This design was run with a modified .lib file in place of the original IHP SG13G2 PDK's. Gate delays, capacitances and power were changed (see the excerpt below), so these are not the results of the original IHP SG13G2. The PDK's .lef, .gds and wire RC files are unchanged.

File: config.mk
export PLATFORM = ihp-sg13g2
export DESIGN_NAME = pipeline_ctrl
export DESIGN_NICKNAME = d
export VERILOG_FILES = /design/src/rtl/pipe_ctrl_pkg.sv /design/src/rtl/int_sequencer.sv /design/src/rtl/pipeline_ctrl.sv
export SDC_FILE = /design/constraint.sdc
export NUM_CORES = 1
export LEC_CHECK = 0
export ABC_CLOCK_PERIOD_IN_PS = 1400
export BUFFER_PORTS_ARGS = -buffer_cell sg13g2_buf_1
export CORE_AREA = 22 22 85 88
export CTS_BUF_LIST = sg13g2_buf_16
export DETAILED_ROUTE_END_ITERATION = 8
export DIE_AREA = 0 0 107 110
export LIB_FILES = /design/modified/sg13g2_stdcell_typ_1p20V_25C.lib
export PLACE_DENSITY = 0.66
export SLEW_MARGIN = 20
export SYNTH_ARGS = -nofsm -noshare
export SYNTH_HDL_FRONTEND = slang
export SYNTH_SLANG_ARGS = --single-unit
File: constraint.sdc
create_clock -name clk -period 1.4 [get_ports clk]
set_input_delay 0.28 -clock clk [delete_from_list [all_inputs] [get_ports clk]]
set_output_delay 0.28 -clock clk [all_outputs]
set_load 0.05 [all_outputs]
File: src/rtl/pipe_ctrl_pkg.sv
// Shared types and constants for the pipeline stall/flush/interrupt controller.
package pipe_ctrl_pkg;

  typedef enum logic [2:0] {
    IDLE,
    DRAIN,
    PUSH_PC,
    PUSH_FLAGS,
    VECTOR
  } seq_state_t;

  localparam int REG_ADDR_W = 3;

  localparam logic VEC_INT1 = 1'b0;
  localparam logic VEC_INT2 = 1'b1;

endpackage

File: src/rtl/int_sequencer.sv
// Interrupt capture and entry sequencer: edge detect, pending bits, drain counter,
// push-source latch and the IDLE/DRAIN/PUSH_PC/PUSH_FLAGS/VECTOR state machine.
module int_sequencer
  import pipe_ctrl_pkg::*;
#(
  parameter int INT_DRAIN_CYCLES = 3
) (
  input  logic       clk,
  input  logic       rst_n,
  input  logic       int1,
  input  logic       int2,
  input  logic       branch_taken,
  output logic       busy,
  output logic       push_pc,
  output logic       push_flags,
  output logic       push_src,
  output logic       load_vector,
  output logic       vector_sel,
  output logic [1:0] int_ack
);

  localparam int CNT_W = (INT_DRAIN_CYCLES > 1) ? $clog2(INT_DRAIN_CYCLES) : 1;
  localparam logic [CNT_W-1:0] CNT_LOAD = CNT_W'(INT_DRAIN_CYCLES - 1);

  seq_state_t       state_reg;
  logic [CNT_W-1:0] cnt_reg;
  logic             sel_reg;
  logic             push_src_reg;
  logic [1:0]       int_in;
  logic [1:0]       int_prev_reg;
  logic [1:0]       pending_reg;
  logic [1:0]       pending_next;
  logic [1:0]       edge_det;
  logic [1:0]       served;

  assign int_in = {int2, int1};

  // A fresh edge wins over the clear, so a re-request during VECTOR is not lost.
  generate
    for (genvar gi = 0; gi < 2; gi++) begin : g_int
      assign edge_det[gi]     = int_in[gi] & ~int_prev_reg[gi];
      assign served[gi]       = (state_reg == VECTOR) && (sel_reg == 1'(gi));
      assign pending_next[gi] = (pending_reg[gi] & ~served[gi]) | edge_det[gi];
    end
  endgenerate

  always_ff @(posedge clk) begin
    if (!rst_n) begin
      int_prev_reg <= 2'b00;
      pending_reg  <= 2'b00;
    end else begin
      int_prev_reg <= int_in;
      pending_reg  <= pending_next;
    end
  end

  always_ff @(posedge clk) begin
    if (!rst_n) begin
      state_reg    <= IDLE;
      cnt_reg      <= '0;
      sel_reg      <= VEC_INT1;
      push_src_reg <= 1'b0;
    end else begin
      case (state_reg)
        IDLE: begin
          if (|pending_reg) begin
            sel_reg   <= pending_reg[0] ? VEC_INT1 : VEC_INT2;
            cnt_reg   <= CNT_LOAD;
            state_reg <= DRAIN;
          end
        end
        DRAIN: begin
          if (branch_taken) begin
            push_src_reg <= 1'b1;
          end
          if (cnt_reg == '0) begin
            state_reg <= PUSH_PC;
          end else begin
            cnt_reg <= cnt_reg - 1'b1;
          end
        end
        PUSH_PC:    state_reg <= PUSH_FLAGS;
        PUSH_FLAGS: state_reg <= VECTOR;
        VECTOR: begin
          push_src_reg <= 1'b0;
          state_reg    <= IDLE;
        end
        default:    state_reg <= IDLE;
      endcase
    end
  end

  assign busy        = (state_reg != IDLE);
  assign push_pc     = (state_reg == PUSH_PC);
  assign push_flags  = (state_reg == PUSH_FLAGS);
  assign load_vector = (state_reg == VECTOR);
  assign vector_sel  = load_vector & sel_reg;
  assign push_src    = push_src_reg;
  assign int_ack     = served;

endmodule

File: src/rtl/pipeline_ctrl.sv
// Pipeline stall/flush sequencer: load-use detect plus priority merge of reset,
// interrupt sequence, taken branch and load-use stall onto the pipeline enables.
module pipeline_ctrl
  import pipe_ctrl_pkg::*;
#(
  parameter int INT_DRAIN_CYCLES = 3
) (
  input  logic                  clk,
  input  logic                  rst_n,
  input  logic                  int1,
  input  logic                  int2,
  input  logic                  dec_valid,
  input  logic [REG_ADDR_W-1:0] dec_rs,
  input  logic [REG_ADDR_W-1:0] dec_rd,
  input  logic                  dec_uses_rs,
  input  logic                  dec_uses_rd,
  input  logic                  ex_mem_read,
  input  logic [REG_ADDR_W-1:0] ex_rd,
  input  logic                  ex_branch_taken,
  output logic                  pc_en,
  output logic                  fd_en,
  output logic                  fd_flush,
  output logic                  de_flush,
  output logic                  push_pc,
  output logic                  push_flags,
  output logic                  push_src,
  output logic                  load_vector,
  output logic                  vector_sel,
  output logic [1:0]            int_ack,
  output logic                  int_busy
);

  logic       hazard;
  logic       seq_busy;
  logic       seq_push_pc;
  logic       seq_push_flags;
  logic       seq_push_src;
  logic       seq_load_vector;
  logic       seq_vector_sel;
  logic [1:0] seq_int_ack;

  int_sequencer #(
    .INT_DRAIN_CYCLES(INT_DRAIN_CYCLES)
  ) u_seq (
    .clk         (clk),
    .rst_n       (rst_n),
    .int1        (int1),
    .int2        (int2),
    .branch_taken(ex_branch_taken),
    .busy        (seq_busy),
    .push_pc     (seq_push_pc),
    .push_flags  (seq_push_flags),
    .push_src    (seq_push_src),
    .load_vector (seq_load_vector),
    .vector_sel  (seq_vector_sel),
    .int_ack     (seq_int_ack)
  );

  assign hazard = ex_mem_read & dec_valid &
                  ((dec_uses_rs & (dec_rs == ex_rd)) | (dec_uses_rd & (dec_rd == ex_rd)));

  // Sequencer state may still be mid-sequence in the cycle reset is asserted.
  assign int_busy    = rst_n & seq_busy;
  assign push_pc     = rst_n & seq_push_pc;
  assign push_flags  = rst_n & seq_push_flags;
  assign push_src    = rst_n & seq_push_src;
  assign load_vector = rst_n & seq_load_vector;
  assign vector_sel  = rst_n & seq_vector_sel;
  assign int_ack     = rst_n ? seq_int_ack : 2'b00;

  always_comb begin
    pc_en    = 1'b1;
    fd_en    = 1'b1;
    fd_flush = 1'b0;
    de_flush = 1'b0;
    if (!rst_n) begin
      pc_en    = 1'b0;
      fd_en    = 1'b0;
      fd_flush = 1'b1;
      de_flush = 1'b1;
    end else if (seq_busy) begin
      // Front end is held and bubbled for the whole sequence; only VECTOR moves the PC.
      pc_en    = seq_load_vector;
      fd_flush = 1'b1;
      de_flush = 1'b1;
    end else if (ex_branch_taken) begin
      fd_flush = 1'b1;
      de_flush = 1'b1;
    end else if (hazard) begin
      pc_en    = 1'b0;
      fd_en    = 1'b0;
      de_flush = 1'b1;
    end
  end

endmodule

File: ihp-sg13g2_excerpts/config.mk
# Some lines of ihp-sg13g2/config.mk
# A value set with ?= is a default, which the design's own settings replace.
export DONT_USE_CELLS += \
sg13g2_lgcp_1 \
sg13g2_sighold \
sg13g2_slgcp_1 \
sg13g2_dfrbp_2
export MIN_ROUTING_LAYER    ?= Metal2
export MAX_ROUTING_LAYER    ?= Metal5
File: ihp-sg13g2_excerpts/tech.lef
# Some lines of ihp-sg13g2/lef/sg13g2_tech.lef
LAYER Metal1
  TYPE ROUTING ;
  DIRECTION HORIZONTAL ;
  PITCH 0.42 ;
  WIDTH 0.16 ;
END Metal1
LAYER Metal2
  TYPE ROUTING ;
  DIRECTION VERTICAL ;
  PITCH 0.48 ;
  WIDTH 0.20 ;
END Metal2
LAYER Metal3
  TYPE ROUTING ;
  DIRECTION HORIZONTAL ;
  PITCH 0.42 ;
  WIDTH 0.20 ;
END Metal3
LAYER Metal4
  TYPE ROUTING ;
  DIRECTION VERTICAL ;
  PITCH 0.48 ;
  WIDTH 0.20 ;
END Metal4
LAYER Metal5
  TYPE ROUTING ;
  DIRECTION HORIZONTAL ;
  PITCH 0.42 ;
  WIDTH 0.20 ;
END Metal5
# Some lines of ihp-sg13g2/lef/sg13g2_stdcell.lef
SITE CoreSite
  CLASS CORE ;
  SIZE 0.48 BY 3.78 ;
END CoreSite
File: ihp-sg13g2_excerpts/setRC.tcl
# Some lines of ihp-sg13g2/setRC.tcl
# Resistance in kohm and capacitance in pF, per um of wire. Final timing uses extracted values instead.
set_layer_rc -layer Metal2 -resistance 2.53519E-03 -capacitance 1.69121E-04
set_layer_rc -layer Metal3 -resistance 1.54329E-03 -capacitance 1.82832E-04
set_layer_rc -layer Metal4 -resistance 6.31424E-04 -capacitance 1.66454E-04
set_layer_rc -layer Metal5 -resistance 6.84051E-04 -capacitance 8.57431E-05
set_wire_rc -signal -resistance 2.07259E-03 -capacitance 1.73072E-04
set_wire_rc -clock -resistance 2.48603E-03 -capacitance 1.44812E-04
File: ihp-sg13g2_excerpts/modified/cells.lib
/* modified .lib: these are not the original PDK's values */
/* Excerpt of the modified library that the flow read. It holds, for a selection of cell families,
   the type with the most total area after synthesis (run 1). Some cells of the worst setup path
   after synthesis (run 1) are included. Delay tables are given for some arcs of that path, cut to
   the rows and columns near its slews and loads. The other tables are samples, cut to their first
   index points. Everything else is left out. */
/* /design/modified/sg13g2_stdcell_typ_1p20V_25C.lib (modified) */
library (sg13g2_stdcell_typ_1p20V_25C) {
  delay_model : table_lookup;
  capacitive_load_unit (1,pf);
  leakage_power_unit : "1pW";
  time_unit : "1ns";
  voltage_unit : "1V";
  nom_voltage : 1.2;
  power_lut_template (POWER_7x7ds1) {
    variable_1 : input_transition_time;
    variable_2 : total_output_net_capacitance;
  }
  lu_table_template (TIMING_DELAY_7x7ds1) {
    variable_1 : input_net_transition;
    variable_2 : total_output_net_capacitance;
  }
  power_lut_template (passive_POWER_7x1ds1) {
    variable_1 : input_transition_time;
  }
  cell (sg13g2_a21oi_1) {
    area : 9.072;
    cell_leakage_power : 242.691;
    pin (Y) {
      direction : "output";
      function : "!((A1*A2)+B1)";
      max_capacitance : 0.3;
      timing () {
        related_pin : "A1";
        timing_sense : negative_unate;
        timing_type : combinational;
        cell_rise (TIMING_DELAY_7x7ds1) {
          index_1 ("0.0186, 0.0966");
          index_2 ("0.001, 0.0234, 0.039");
          values ( \
            "0.0605142, 0.230527, 0.346669", \
            "0.0937157, 0.272399, 0.389089" \
          );
        }
      }
      internal_power () {
        related_pin : "B1";
        rise_power (POWER_7x7ds1) {
          index_1 ("0.0186, 0.0966, 0.174");
          index_2 ("0.001, 0.0234");
          values ( \
            "0.00242526, 0.00290915", \
            "0.00236097, 0.00264001", \
            "0.00252751, 0.00255723" \
          );
        }
      }
    }
    pin (A1) {
      direction : "input";
      capacitance : 0.00358656;
    }
    pin (A2) {
      direction : "input";
      capacitance : 0.00362889;
    }
    pin (B1) {
      direction : "input";
      capacitance : 0.00342517;
    }
  }
  cell (sg13g2_and2_1) {
    area : 9.072;
    cell_leakage_power : 188.526;
    pin (X) {
      direction : "output";
      function : "(A*B)";
      max_capacitance : 0.3;
      timing () {
        related_pin : "B";
        timing_sense : positive_unate;
        timing_type : combinational;
        cell_rise (TIMING_DELAY_7x7ds1) {
          index_1 ("0.3294, 0.6408");
          index_2 ("0.0234, 0.039, 0.0648");
          values ( \
            "0.158633, 0.18917, 0.239384", \
            "0.19319, 0.223401, 0.273558" \
          );
        }
      }
    }
    pin (A) {
      direction : "input";
      capacitance : 0.00251713;
    }
    pin (B) {
      direction : "input";
      capacitance : 0.00251076;
    }
  }
  cell (sg13g2_buf_1) {
    area : 7.2576;
    cell_leakage_power : 259.245;
    pin (X) {
      direction : "output";
      function : "A";
      max_capacitance : 0.3;
      timing () {
        related_pin : "A";
        timing_sense : positive_unate;
        timing_type : combinational;
        cell_rise (TIMING_DELAY_7x7ds1) {
          index_1 ("0.0966, 0.174");
          index_2 ("0.0234, 0.039, 0.0648");
          values ( \
            "0.191012, 0.24688, 0.338803", \
            "0.218597, 0.274359, 0.366437" \
          );
        }
      }
    }
    pin (A) {
      direction : "input";
      capacitance : 0.00289714;
    }
  }
  cell (sg13g2_dfrbpq_1) {
    area : 48.9888;
    cell_leakage_power : 1066.98;
    pin (Q) {
      direction : "output";
      function : "IQ";
      max_capacitance : 0.3;
      timing () {
        related_pin : "CLK";
        timing_sense : non_unate;
        timing_type : rising_edge;
        cell_fall (TIMING_DELAY_7x7ds1) {
          index_1 ("0.0186, 0.0966, 0.174");
          index_2 ("0.0234, 0.039");
          values ( \
            "0.181933, 0.212046", \
            "0.214762, 0.244995", \
            "0.236733, 0.266933" \
          );
        }
      }
    }
    pin (CLK) {
      direction : "input";
      capacitance : 0.00235423;
      internal_power () {
        rise_power (passive_POWER_7x1ds1) {
          index_1 ("0.0186, 0.0966, 0.174");
          values ( \
            "0.00773276, 0.00746235, 0.00748083" \
          );
        }
      }
    }
    pin (D) {
      direction : "input";
      capacitance : 0.00120668;
    }
    pin (RESET_B) {
      direction : "input";
      capacitance : 0.00432366;
    }
    ff (IQ,IQN) {
      clear : "RESET_B'";
      clocked_on : "CLK";
      next_state : "D";
    }
  }
  cell (sg13g2_inv_1) {
    area : 5.4432;
    cell_leakage_power : 127.266;
    pin (Y) {
      direction : "output";
      function : "!(A)";
      max_capacitance : 0.3;
      timing () {
        related_pin : "A";
        timing_sense : negative_unate;
        timing_type : combinational;
        cell_rise (TIMING_DELAY_7x7ds1) {
          index_1 ("0.0186, 0.0966");
          index_2 ("0.001, 0.0234");
          values ( \
            "0.0207703, 0.0857459", \
            "0.0402317, 0.128653" \
          );
        }
      }
    }
    pin (A) {
      direction : "input";
      capacitance : 0.00346961;
    }
  }
  cell (sg13g2_nand2_1) {
    area : 7.2576;
    cell_leakage_power : 151.929;
    pin (Y) {
      direction : "output";
      function : "!(A*B)";
      max_capacitance : 0.3;
      timing () {
        related_pin : "A";
        timing_sense : negative_unate;
        timing_type : combinational;
        cell_fall (TIMING_DELAY_7x7ds1) {
          index_1 ("0.0186, 0.0966");
          index_2 ("0.001, 0.0234");
          values ( \
            "0.0274359, 0.112969", \
            "0.0481674, 0.150695" \
          );
        }
      }
    }
    pin (A) {
      direction : "input";
      capacitance : 0.0026262;
    }
    pin (B) {
      direction : "input";
      capacitance : 0.00271009;
    }
  }
  cell (sg13g2_nor2_1) {
    area : 7.2576;
    cell_leakage_power : 131.019;
    pin (Y) {
      direction : "output";
      function : "!(A+B)";
      max_capacitance : 0.3;
    }
    pin (A) {
      direction : "input";
      capacitance : 0.00343597;
    }
    pin (B) {
      direction : "input";
      capacitance : 0.00329854;
    }
  }
  cell (sg13g2_nor3_1) {
    area : 9.072;
    pin (Y) {
      direction : "output";
      function : "!(A+B+C)";
      max_capacitance : 0.3;
      timing () {
        related_pin : "C";
        timing_sense : negative_unate;
        timing_type : combinational;
        cell_rise (TIMING_DELAY_7x7ds1) {
          index_1 ("0.0186, 0.0966, 0.174");
          index_2 ("0.039, 0.0648");
          values ( \
            "0.302238, 0.475919", \
            "0.325302, 0.49946", \
            "0.348413, 0.522743" \
          );
        }
      }
    }
    pin (A) {
      direction : "input";
      capacitance : 0.00340241;
    }
    pin (B) {
      direction : "input";
      capacitance : 0.00341515;
    }
    pin (C) {
      direction : "input";
      capacitance : 0.0032756;
    }
  }
  cell (sg13g2_o21ai_1) {
    area : 9.072;
    cell_leakage_power : 157.034;
    pin (Y) {
      direction : "output";
      function : "!((A1+A2)*B1)";
      max_capacitance : 0.3;
      timing () {
        related_pin : "A1";
        timing_sense : negative_unate;
        timing_type : combinational;
        cell_rise (TIMING_DELAY_7x7ds1) {
          index_1 ("0.0186, 0.0966, 0.174");
          index_2 ("0.001, 0.0234, 0.039");
          values ( \
            "0.0715204, 0.239281, 0.354153", \
            "0.102023, 0.273954, 0.389129", \
            "0.121856, 0.303629, 0.419225" \
          );
        }
      }
    }
    pin (A1) {
      direction : "input";
      capacitance : 0.00357384;
    }
    pin (A2) {
      direction : "input";
      capacitance : 0.00354104;
    }
    pin (B1) {
      direction : "input";
      capacitance : 0.00340221;
    }
  }
  cell (sg13g2_or3_1) {
    area : 12.7008;
    cell_leakage_power : 202.392;
    pin (X) {
      direction : "output";
      function : "(A+B+C)";
      max_capacitance : 0.3;
      timing () {
        related_pin : "A";
        timing_sense : positive_unate;
        timing_type : combinational;
        cell_rise (TIMING_DELAY_7x7ds1) {
          index_1 ("0.0186, 0.0966, 0.174");
          index_2 ("0.001, 0.0234, 0.039");
          values ( \
            "0.0432528, 0.088572, 0.117858", \
            "0.0706461, 0.11623, 0.145488", \
            "0.0892701, 0.135585, 0.164819" \
          );
        }
      }
    }
    pin (A) {
      direction : "input";
      capacitance : 0.00274988;
    }
    pin (B) {
      direction : "input";
      capacitance : 0.00267929;
    }
    pin (C) {
      direction : "input";
      capacitance : 0.00254726;
    }
  }
  cell (sg13g2_tiehi) {
    area : 7.2576;
    cell_leakage_power : 117.874;
    pin (L_HI) {
      direction : "output";
      function : "1";
    }
  }
  cell (sg13g2_xnor2_1) {
    area : 14.5152;
    cell_leakage_power : 381.743;
    pin (Y) {
      direction : "output";
      function : "!(A^B)";
      max_capacitance : 0.3;
      timing () {
        related_pin : "A";
        timing_sense : non_unate;
        timing_type : combinational;
        cell_rise (TIMING_DELAY_7x7ds1) {
          index_1 ("0.0186, 0.0966");
          index_2 ("0.001, 0.0234, 0.039");
          values ( \
            "0.0511323, 0.17523, 0.259766", \
            "0.0770215, 0.205468, 0.290346" \
          );
        }
      }
      internal_power () {
        related_pin : "B";
        rise_power (POWER_7x7ds1) {
          index_1 ("0.0186, 0.0966, 0.174");
          index_2 ("0.001, 0.0234");
          values ( \
            "0.00763647, 0.00760474", \
            "0.00731277, 0.00746412", \
            "0.00731813, 0.0074775" \
          );
        }
      }
    }
    pin (A) {
      direction : "input";
      capacitance : 0.00646506;
    }
    pin (B) {
      direction : "input";
      capacitance : 0.00585156;
    }
  }
}
(results with the modified .lib)
After elaboration in Yosys (flattened, before gate mapping)
Index checks and enable logic that the tools add are counted.
{ "op_classes": {"n_addsub": 1, "eq_ne": 10, "muxes": 23, "bitwise_logic": 23, "n_reduce_logical": 12} }
{ "ops": {"columns": ["cell", "count"], "rows": [
  ["1-bit AND", 15],
  ["1-bit 2-to-1 mux", 15],
  ["3-bit one-hot mux with 4 select lines", 1],
  ["3-bit by 2-bit equality test with 1-bit output, second input constant", 2],
  ["3-bit equality test", 2],
  ["2-bit 2-to-1 mux", 3],
  ["3-bit 2-to-1 mux", 2],
  ["2-bit AND reduction", 3],
  ["1-bit NOT", 5],
  ["2-bit by 1-bit inequality test with 1-bit output, second input constant", 2],
  ["2-bit inequality test, second input constant", 2],
  ["2-bit one-hot mux with 2 select lines", 1],
  ["2-bit nonzero test", 2],
  ["3-bit by 1-bit equality test with 1-bit output, second input constant", 1],
  ["3-bit equality test, second input constant", 1],
  ["3-bit logical NOT", 1],
  ["1-bit OR", 3],
  ["3-bit AND reduction", 1],
  ["3-bit nonzero test", 1],
  ["1-bit logical AND", 2],
  ["2-bit logical NOT", 1],
  ["1-bit one-hot mux with 2 select lines", 1],
  ["2-bit OR reduction", 1],
  ["2-bit by 1-bit subtractor with 2-bit output, second input constant", 1]
]} }
{ "totals": {"regBits": 11, "inputBits": 18, "out_inout_bits": 12, "word_cells": 75} }

Logic depth before layout (Yosys ltp)
Gate-level depths: netlist (run 1).
{ "depth": {"depth_word": 8, "depth_mapped": 5, "depth_no_buf": 4} }

Cells and area by module
Synthesis (run 1) repeated with hierarchy kept, for this count alone.
{ "hier_totals": {"cells_unflattened": 88, "area_unflattened_um2": 1275.5} }
{ "by_module_without_submodules": {"columns": ["mod", "n_inst", "cells_per_inst", "area_per_inst_um2"], "rows": [
  ["int_sequencer", 1, 60, 992.5],
  ["pipeline_ctrl", 1, 28, 283.0]
]} }

Worst setup path after synthesis (run 1)
No wires, ideal clock.
{ "synth_timing": {"path_type": "flip-flop to output port", "start": "register u_seq.state_reg[0]", "end": "output port int_ack[1]", "arrival_ps": 1324, "required_ps": 1120, "slack_ps": -204, "stages_incl_launch_ff": 6, "cell_sequence": "dfrbpq_1 > inv_1 > nand2_1 > nor3_1 > and2_1 > buf_1"} }
{ "synth_via": {"elab_chain_len": 3} }
{ "synth_rtl": {"columns": ["item", "line", "text"], "rows": [
  ["from (decl)", "int_sequencer.sv:25", "seq_state_t state_reg;"],
  ["from (signal assigned)", "int_sequencer.sv:59", "state_reg <= IDLE;"],
  ["from (signal assigned)", "int_sequencer.sv:69", "state_reg <= DRAIN;"],
  ["from (signal assigned)", "int_sequencer.sv:77", "state_reg <= PUSH_PC;"],
  ["3-bit equality test", "int_sequencer.sv:42", "assign served[gi] = (state_reg == VECTOR) && (sel_reg == 1'(gi));"],
  ["1-bit logical AND", "int_sequencer.sv:42", null],
  ["2-bit 2-to-1 mux", "pipeline_ctrl.sv:69", "assign int_ack = rst_n ? seq_int_ack : 2'b00;"],
  ["to (decl)", "pipeline_ctrl.sv:29", "output logic [1:0] int_ack,"]
]} }
Every way passes these cells.

Worst setup path in the final report (run 1)
{ "layout_timing": {"start": "input port dec_rd[2]", "end": "output port fd_en"} }
{ "layout_via": {"elab_chain_len": 8} }
{ "layout_rtl": {"columns": ["item", "line", "text"], "rows": [
  ["from (decl)", "pipeline_ctrl.sv:14", "input logic [REG_ADDR_W-1:0] dec_rd,"],
  ["3-bit equality test", "pipeline_ctrl.sv:60", "((dec_uses_rs & (dec_rs == ex_rd)) | (dec_uses_rd & (dec_rd == ex_rd)));"],
  ["1-bit AND", "pipeline_ctrl.sv:60", null],
  ["1-bit OR", "pipeline_ctrl.sv:60", null],
  ["1-bit AND", "pipeline_ctrl.sv:59", "assign hazard = ex_mem_read & dec_valid &"],
  ["1-bit 2-to-1 mux", "pipeline_ctrl.sv:89", "end else if (hazard) begin"],
  ["1-bit 2-to-1 mux", "pipeline_ctrl.sv:86", "end else if (ex_branch_taken) begin"],
  ["1-bit 2-to-1 mux", "pipeline_ctrl.sv:81", "end else if (seq_busy) begin"],
  ["1-bit 2-to-1 mux", "pipeline_ctrl.sv:76", "if (!rst_n) begin"],
  ["to (decl)", "pipeline_ctrl.sv:21", "output logic fd_en,"]
]} }
Every way passes these cells.

Cells and area after synthesis (run 1), for the excerpt's cell types
{ "synth_cell_usage": {"columns": ["cell", "count", "area_um2"], "rows": [
  ["dfrbpq_1", 11, 538.9],
  ["a21oi_1", 10, 90.7],
  ["xnor2_1", 6, 87.1],
  ["nor2_1", 11, 79.8],
  ["nor3_1", 7, 63.5],
  ["and2_1", 5, 45.4],
  ["o21ai_1", 5, 45.4],
  ["nand2_1", 5, 36.3],
  ["inv_1", 6, 32.7],
  ["or3_1", 1, 12.7],
  ["buf_1", 1, 7.3],
  ["tiehi", 1, 7.3],
  ["types not in the excerpt (9)", 14, 143.3],
  ["all cells", 83, 1190.2]
]} }

Worst setup path after synthesis (run 1), arc by arc
No wires, ideal clock.
{ "synth_launch": {"path_type": "flip-flop to output port", "launch_clock_arrival_ns": 0.0000} }
{ "synth_path_arcs": {"columns": ["cell", "pins", "edges", "in_slew_ns", "fanout", "load_cap_pF", "cell_delay_ns"], "rows": [
  ["dfrbpq_1", "CLK to Q", "rise to fall", 0.0000, 10, 0.0318, 0.1902],
  ["inv_1", "A to Y", "fall to rise", 0.0901, 4, 0.0130, 0.0850],
  ["nand2_1", "A to Y", "rise to fall", 0.0724, 3, 0.0090, 0.0766],
  ["nor3_1", "C to Y", "fall to rise", 0.0643, 3, 0.0552, 0.4247],
  ["and2_1", "B to X", "rise to rise", 0.5437, 2, 0.0529, 0.2398],
  ["buf_1", "A to X", "rise to rise", 0.1581, 1, 0.0500, 0.3080]
]} }
{ "synth_path_end": {"arrival_ns": 1.3243, "required_ns": 1.1200, "slack_ns": -0.2043} }

(results with the modified .lib)
==> results of run 1 <==
==> cell families (layout without fill, tap and decap cells) <==
kind of cell	count (synthesis)	count (layout)
compound gates	18	18
simple gates	40	40
xor+xnor	6	6
other cells	1	11
flops	11	11
buf+inv	7	43
==> worst paths after layout <==
path | slack [ps] | cells after the start | end
max | 70 | 6 | fd_en
min | 270 | 2 | u_seq.int_prev_reg[0]
max reg2reg | 490 | 5 | u_seq.push_src
min reg2reg | 320 | 2 | u_seq.sel_reg
==> area by class of cell <==
class                      instances  area, um2  area share [%]
clock buffer                       3      136.1           7.853
clock inverter                     1      5.443          0.3141
inverter                           6      32.66           1.885
multi-input combinational         64      622.3           35.92
sequential                        11      538.9           31.10
tie                               11      79.83           4.607
timing repair buffer              33      317.5           18.32
==> timing repair <==
| action | CTS | global route |
|---|---|---|
| gates cloned | 0 | 0 |
| endpoints found under the setup margin | 2 | 2 |
| pin swaps | 0 | 7 |
| resized for setup | 3 | 11 |
| setup buffers | 0 | 0 |
==> per-stage QoR <==
stage          setup TNS (ps)  cell area [um2]  hold WS [ps]
6_report                    0             1733         272.0
2_1_floorplan               0             1272         275.6
3_5_place_dp           -110.1             1519         313.2
4_1_cts                     0             1669         266.4
5_1_grt               -0.4069             1733         282.5
3_3_place_gp           -39.88             1519         299.2
==> worst max-delay path, cell delays in order <==
cell     delay, ps
buf_1           80
xnor2_1         80
nand4_1        130
a21oi_2        180
a21oi_2        140
buf_8          150
==> Yosys cell counts, drive strengths merged <==
cell / count
a21o: 1
buf: 1
nor2: 11
nor3: 7
nand2b: 2
inv: 6
a21oi: 11
and2: 5
xnor2: 6
tiehi: 1
or2: 2
nand4: 2
nor2b: 3
nand2: 5
dfrbpq: 11
or3: 1
o21ai: 5
nand3: 2
a22oi: 1
==> routing by layer <==
layer / vias to the layer above / share of wire (%)
Metal2: 249 / 57
Metal5: - / 0
Metal1: 367 / -
Metal4: 0 / 0.83
Metal3: 10 / 42
==> power groups by stage <==
| stage | logic, mW | clock network (mW) | registers [mW] |
|---|---|---|---|
| finish | 0.176 | 0.414 | 0.345 |
| global route | 0.199 | 0.436 | 0.348 |
| CTS | 0.166 | 0.425 | 0.346 |
| detailed placement | 0.163 | 0 | 0.348 |
| global placement | 0.160 | 0 | 0.347 |
| floorplan | 0.112 | 0 | 0.342 |
==> flow_summary_export.csv, run 1 <==
group,metric,value,unit
die,core_area,4041,um2
finish,drive_gt1_share,12.40,%
sta,drv_slew,0,
sta,slew_headroom,88.27,%
sta,drv_fanout,0,
global_route,grt_max_degree,9,
place,dp_hpwl,2368,um
global_route,grt_usage,3.585,%
synthesis,yosys.area.top_type,"dfrbpq_1",
power,sw_frac_of_total,25.04,%
power,clockPowerShare,44.3,%
synthesis,syn_inst,83,
global_route,globalRoutemetal2Util,9.150,%
place,io_buffers,29,
global_route,grt_util_metal3,5.573,%
status,status,"finished, final reports clean",
detailed_routing,routed_wl,2776,um
power,p_sw,0.2343,mW
flow_run,cap_violations,0,
finish,antenna_cells,0,
cts,insertion_delay,160,ps
worst_setup_path,critPathLaunchType,"input pin",
finish,fillers,271,
sta,worst_slack,71.39,ps
die,io_pins,30,
detailed_routing,ant_nets,0,
finish,largest_register_ffs,3,
detailed_routing,avgRoutedWirePerCell,21.52,um
sta,layout_worst_path_cycle_share,94.90,%
sta,hold_violations,0,
power,pwr-share-comb,18.8,%
synthesis,avgSynthCellArea,14.34,um2
cts,cts_root_buf,"buf_16",
detailed_routing,drc,0,
synthesis,ys_seq_area_share,45.28,%
die,die_y,110,um
synthesis,ys_ff_latch,11,
worst_setup_path,cp.required,1120,ps
finish,final_common_cell,"buf_1",
global_route,grtUsagemetal4,0,%
power,p_seq_share,36.9,%
detailed_routing,drt-metal2-wl,1576,um
finish,final_util,42.88,%
synthesis,ys.warnings.count,1,
worst_setup_path,timing.rr.start,"u_seq.state_reg[0]",
cts,numCtsBuffers,3,
finish,final_cell_mix,"buf_1 (25), nor2_1 (11), dfrbpq_1 (11), tiehi (11), a21oi_1 (8)",
detailed_routing,dr_wl_metal4,23,um
die,die_w,107,um
synthesis,post_synth_num_cell_types,21,
detailed_routing,via_per_inst,4.853,
detailed_routing,drt_first_pass_iters,4,
worst_setup_path,critPathLaunch,"dec_rd[2]",
sta,max_freq,752.7,MHz
worst_hold_path,worstHoldStart,"int1",
worst_setup_path,cp.arrival,1050,ps
power,power.total,0.9357,mW
synthesis,yosys.area_share.simple,28.81,%
die,tap_cells,0,
cts,cts_tree,"built",
detailed_routing,route.metal3.wl,1176,um
die,dieArea,11770,um2
cts,cts_sinks,11,
global_route,grt_pass1_vias,701,
place,pre_cts_slack,-60.32,ps
power,p_leak,308.5,nW
detailed_routing,drt_iter0_drc,46,
die,initial_utilization,29.46,%
finish,layout.cells.non_filler,129,
power,ir_worst_vdd,2.067,mV
place,place_congestion,0.5735,
sta,worst_pin_slew,294.1,ps
sta,clock_skew,0.7536,ps
power,p_int,0.7011,mW
cts,ctsHoldBuffers,0,
worst_hold_path,hp-class,"in2reg",
cts,htreeDepth,1,
synthesis,synth_comb_area_leader,"simple AND/OR/NAND/NOR gates",
synthesis,synth_area,1190,um2
synthesis,synthMuxAreaShare,0,%
global_route,gr-max-usage-layer,"Metal2",
place,place_inst,125,
synthesis,synth_top_area_share,45.28,%
worst_setup_path,crit_fanout,3,
synthesis,synth_xor_area_share,7.317,%
worst_setup_path,end_kind,"primary output",
global_route,antenna_found_initial,0,
global_route,grt.overflow.total,0,
synthesis,yosys-top-cells-area,"dfrbpq_1 (45%), a21oi_1 (7.6%), xnor2_1 (7.3%)",
power,power.density,540.0,nW/um2
detailed_routing,vias,626,
cts,path_clk_slew,30,ps
finish,nets,148,
synthesis,synth_compound_area_share,14.63,%
die,core.rowCount,17,
global_route,grt_pass1_wl,4543,um
cts,clk_path_buf_depth,2,
finish,syn2layout_area_growth,45.58,%
worst_setup_path,path_class,"in2out",
sta,min_period,1329,ps
sta,setup_viol,0,
Note: power is estimated with default switching activity, not from simulation.
==> inputs of run 2 (changes only) <==
ABC_AREA = 1   (was not set)
PLACE_DENSITY = 0.69   (was 0.66)
(results with the modified .lib)
==> run 2 against run 1 <==
Sequential power grew 6%; synthesized area rose by 9.3%; cell count up 14%; critical path depth shrank 1; via count increased by 14%; utilization rose by 1.8 points; clock skew barely moved; global-route usage barely moved; highest routed layer unchanged.
==> flow_summary_export.csv, run 2 <==
group,metric,value,unit
status,status,"finished, final reports clean",
cts,htreeDepth,1,
power,p_seq_share,36.7,%
sta,rsz0062_at_grt,"no",
cts,cts_sinks,11,
worst_setup_path,cp_slowest_cell,"dfrbpq_1",
cts,post_cts_resize_count,0,
finish,final_common_cell,"buf_1",
worst_setup_path,cp.arrival,1030,ps
die,dieArea,11770,um2
finish,nets,166,
synthesis,ys_ff_latch,11,
global_route,grt_usage,3.621,%
synthesis,netlist_top_cells_count,"nand2_1 (24), nor2_1 (14), dfrbpq_1 (11)",
place,place_inst,143,
sta,slew_headroom,87.74,%
cts,cts_root_buf,"buf_16",
die,core_area,4041,um2
sta,fin_hold_ws,255.7,ps
die,initial_utilization,32.20,%
finish,fin_area,1807,um2
synthesis,syn_inst,103,
worst_setup_path,crit_family,"simple AND/OR/NAND/NOR gates",
synthesis,post_synth_num_cell_types,21,
worst_hold_path,hp-class,"reg2reg",
sta,setup_viol,0,
finish,layout.cells.non_filler,147,
power,clockPowerShare,41.4,%
global_route,grt_pass1_vias,793,
detailed_routing,ant_nets,0,
detailed_routing,via_per_inst,4.864,
sta,layout_worst_path_cycle_share,93.54,%
sta,min_period,1310,ps
cts,cts_tree,"built",
place,dp_hpwl,2502,um
worst_setup_path,end_kind,"primary output",
die,die_w,107,um
detailed_routing,drt_iter0_drc,33,
sta,drv_slew,0,
flow_run,cap_violations,0,
finish,drive_gt1_share,11.56,%
worst_setup_path,reg2regPathDepth,6,
worst_setup_path,crit_fanout,5,
synthesis,synth-main-ff-cell,"dfrbpq_1",
global_route,antenna_found_initial,0,
synthesis,avgSynthCellArea,12.63,um2
place,dpl_cell_area,1666,um2
worst_setup_path,path_cells,"inv_1 > nor3_1 > nand2_1 > nor2_1 > buf_8",
sta,drv_fanout,0,
place,io_buffers,29,
synthesis,synth_top_area_share,41.42,%
detailed_routing,drt_first_pass_iters,4,
cts,path_clk_slew,30,ps
worst_setup_path,critPathLaunchType,"register",
synthesis,yosys.area.top_type,"dfrbpq_1",
cts,insertion_delay,160,ps
sta,clock_skew,0.5766,ps
die,tap_cells,0,
worst_setup_path,cp.required,1120,ps
detailed_routing,routed_wl,2881,um
die,io_pins,30,
global_route,grt_pass1_wl,4730,um
power,p_sw,0.2755,mW
worst_setup_path,path_class,"reg2out",
finish,final_util,44.72,%
sta,hold_violations,0,
power,ir_worst_vdd,15.65,mV
worst_setup_path,cp.depth,5,
detailed_routing,vias,715,
global_route,grt.overflow.total,0,
place,place_congestion,0.5205,
cts,numCtsBuffers,3,
power,pwr-share-comb,22.0,%
synthesis,yosys-top-cells-area,"dfrbpq_1 (41%), nand2_1 (13%), nor2_1 (7.8%)",
cts,postCtsSetupBuffers,0,
synthesis,ys_seq_area_share,41.42,%
power,p_int,0.7171,mW
power,power.density,549.4,nW/um2
finish,largest_register_ffs,3,
power,p_leak,297.7,nW
finish,antenna_cells,0,
worst_setup_path,slowest_delay,220,ps
power,sw_frac_of_total,27.75,%
die,die_y,110,um
worst_hold_path,min_path_cells,2,
synthesis,synth.most_common_cell,"nand2_1",
synthesis,ys.warnings.count,1,
sta,fin_tns_setup,0,ps
die,core.rowCount,17,
worst_setup_path,critPathBufInv,2,
synthesis,synth_area,1301,um2
cts,ctsHoldBuffers,0,
finish,syn2layout_area_growth,38.91,%
finish,final_cell_mix,"buf_1 (27), nand2_1 (24), nor2_1 (14)",
sta,max_freq,763.6,MHz
detailed_routing,drc,0,
sta,worst_pin_slew,307.5,ps
cts,clk_path_buf_depth,2,
global_route,grt_max_degree,8,
detailed_routing,avgRoutedWirePerCell,19.60,um
[run 2: logic make-up after synthesis]
group,count (synthesis),synth area share (%)
AO/OA/AOI/OAI,6,4.184
XOR/XNOR,1,1.116
other,1,0.5579
flip-flops,11,41.42
buffers and inverters,12,6.276
AND/OR/NAND/NOR,72,46.44
[run 2: layout make-up]
type | count | area (um2)
Tie cell | 11 | 79.83
Timing Repair Buffer | 32 | 313.9
Clock buffer | 3 | 136.1
Multi-Input combinational cell | 79 | 673.1
Clock inverter | 1 | 5.443
Fill cell | 266 | 2234
Sequential cell | 11 | 538.9
Inverter | 10 | 59.88
[run 2: power groups by stage]
stage / combinational (mW) / clock (mW) / sequential, mW
3_3_place_gp: 0.211 / 0 / 0.364
2_1_floorplan: 0.152 / 0 / 0.360
3_5_place_dp: 0.217 / 0 / 0.365
6_report: 0.218 / 0.411 / 0.364
5_1_grt: 0.242 / 0.428 / 0.367
4_1_cts: 0.219 / 0.416 / 0.364
[run 2: final timing paths]
kind / slack [ps] / start / to
setup / recovery: 90 / u_seq.state_reg[2] / vector_sel
setup reg to reg: 670 / u_seq.state_reg[2] / u_seq.cnt_reg[0]
hold reg to reg: 260 / u_seq.pending_reg[1] / u_seq.pending_reg[1]
hold / removal: 260 / u_seq.pending_reg[1] / u_seq.pending_reg[1]
[run 2: metrics by stage]
| step | worst slack (ps) | power (mW) |
|---|---|---|
| 2_1_floorplan | 72.82 | 0.5122 |
| 3_3_place_gp | 115.3 | 0.5747 |
| 3_5_place_dp | 99.63 | 0.5822 |
| 4_1_cts | 72.91 | 0.9986 |
| 5_1_grt | 14.76 | 1.037 |
| 6_report | 90.40 | 0.9929 |
[run 2: layer usage]
layer / track usage [%] / wire [um] / up-vias
Metal5: 0 / 0 / -
Metal4: 0 / 11 / 0
Metal3: 5.987 / 1397 / 6
Metal2: 8.783 / 1472 / 303
Metal1: - / - / 406
[run 2: worst min-delay path: cells and delay by family (launching register included)]
| kind | cells | cell delay (ps) |
|---|---|---|
| and+or+nand+nor | 2 | 80 |
| DFF | 1 | 150 |
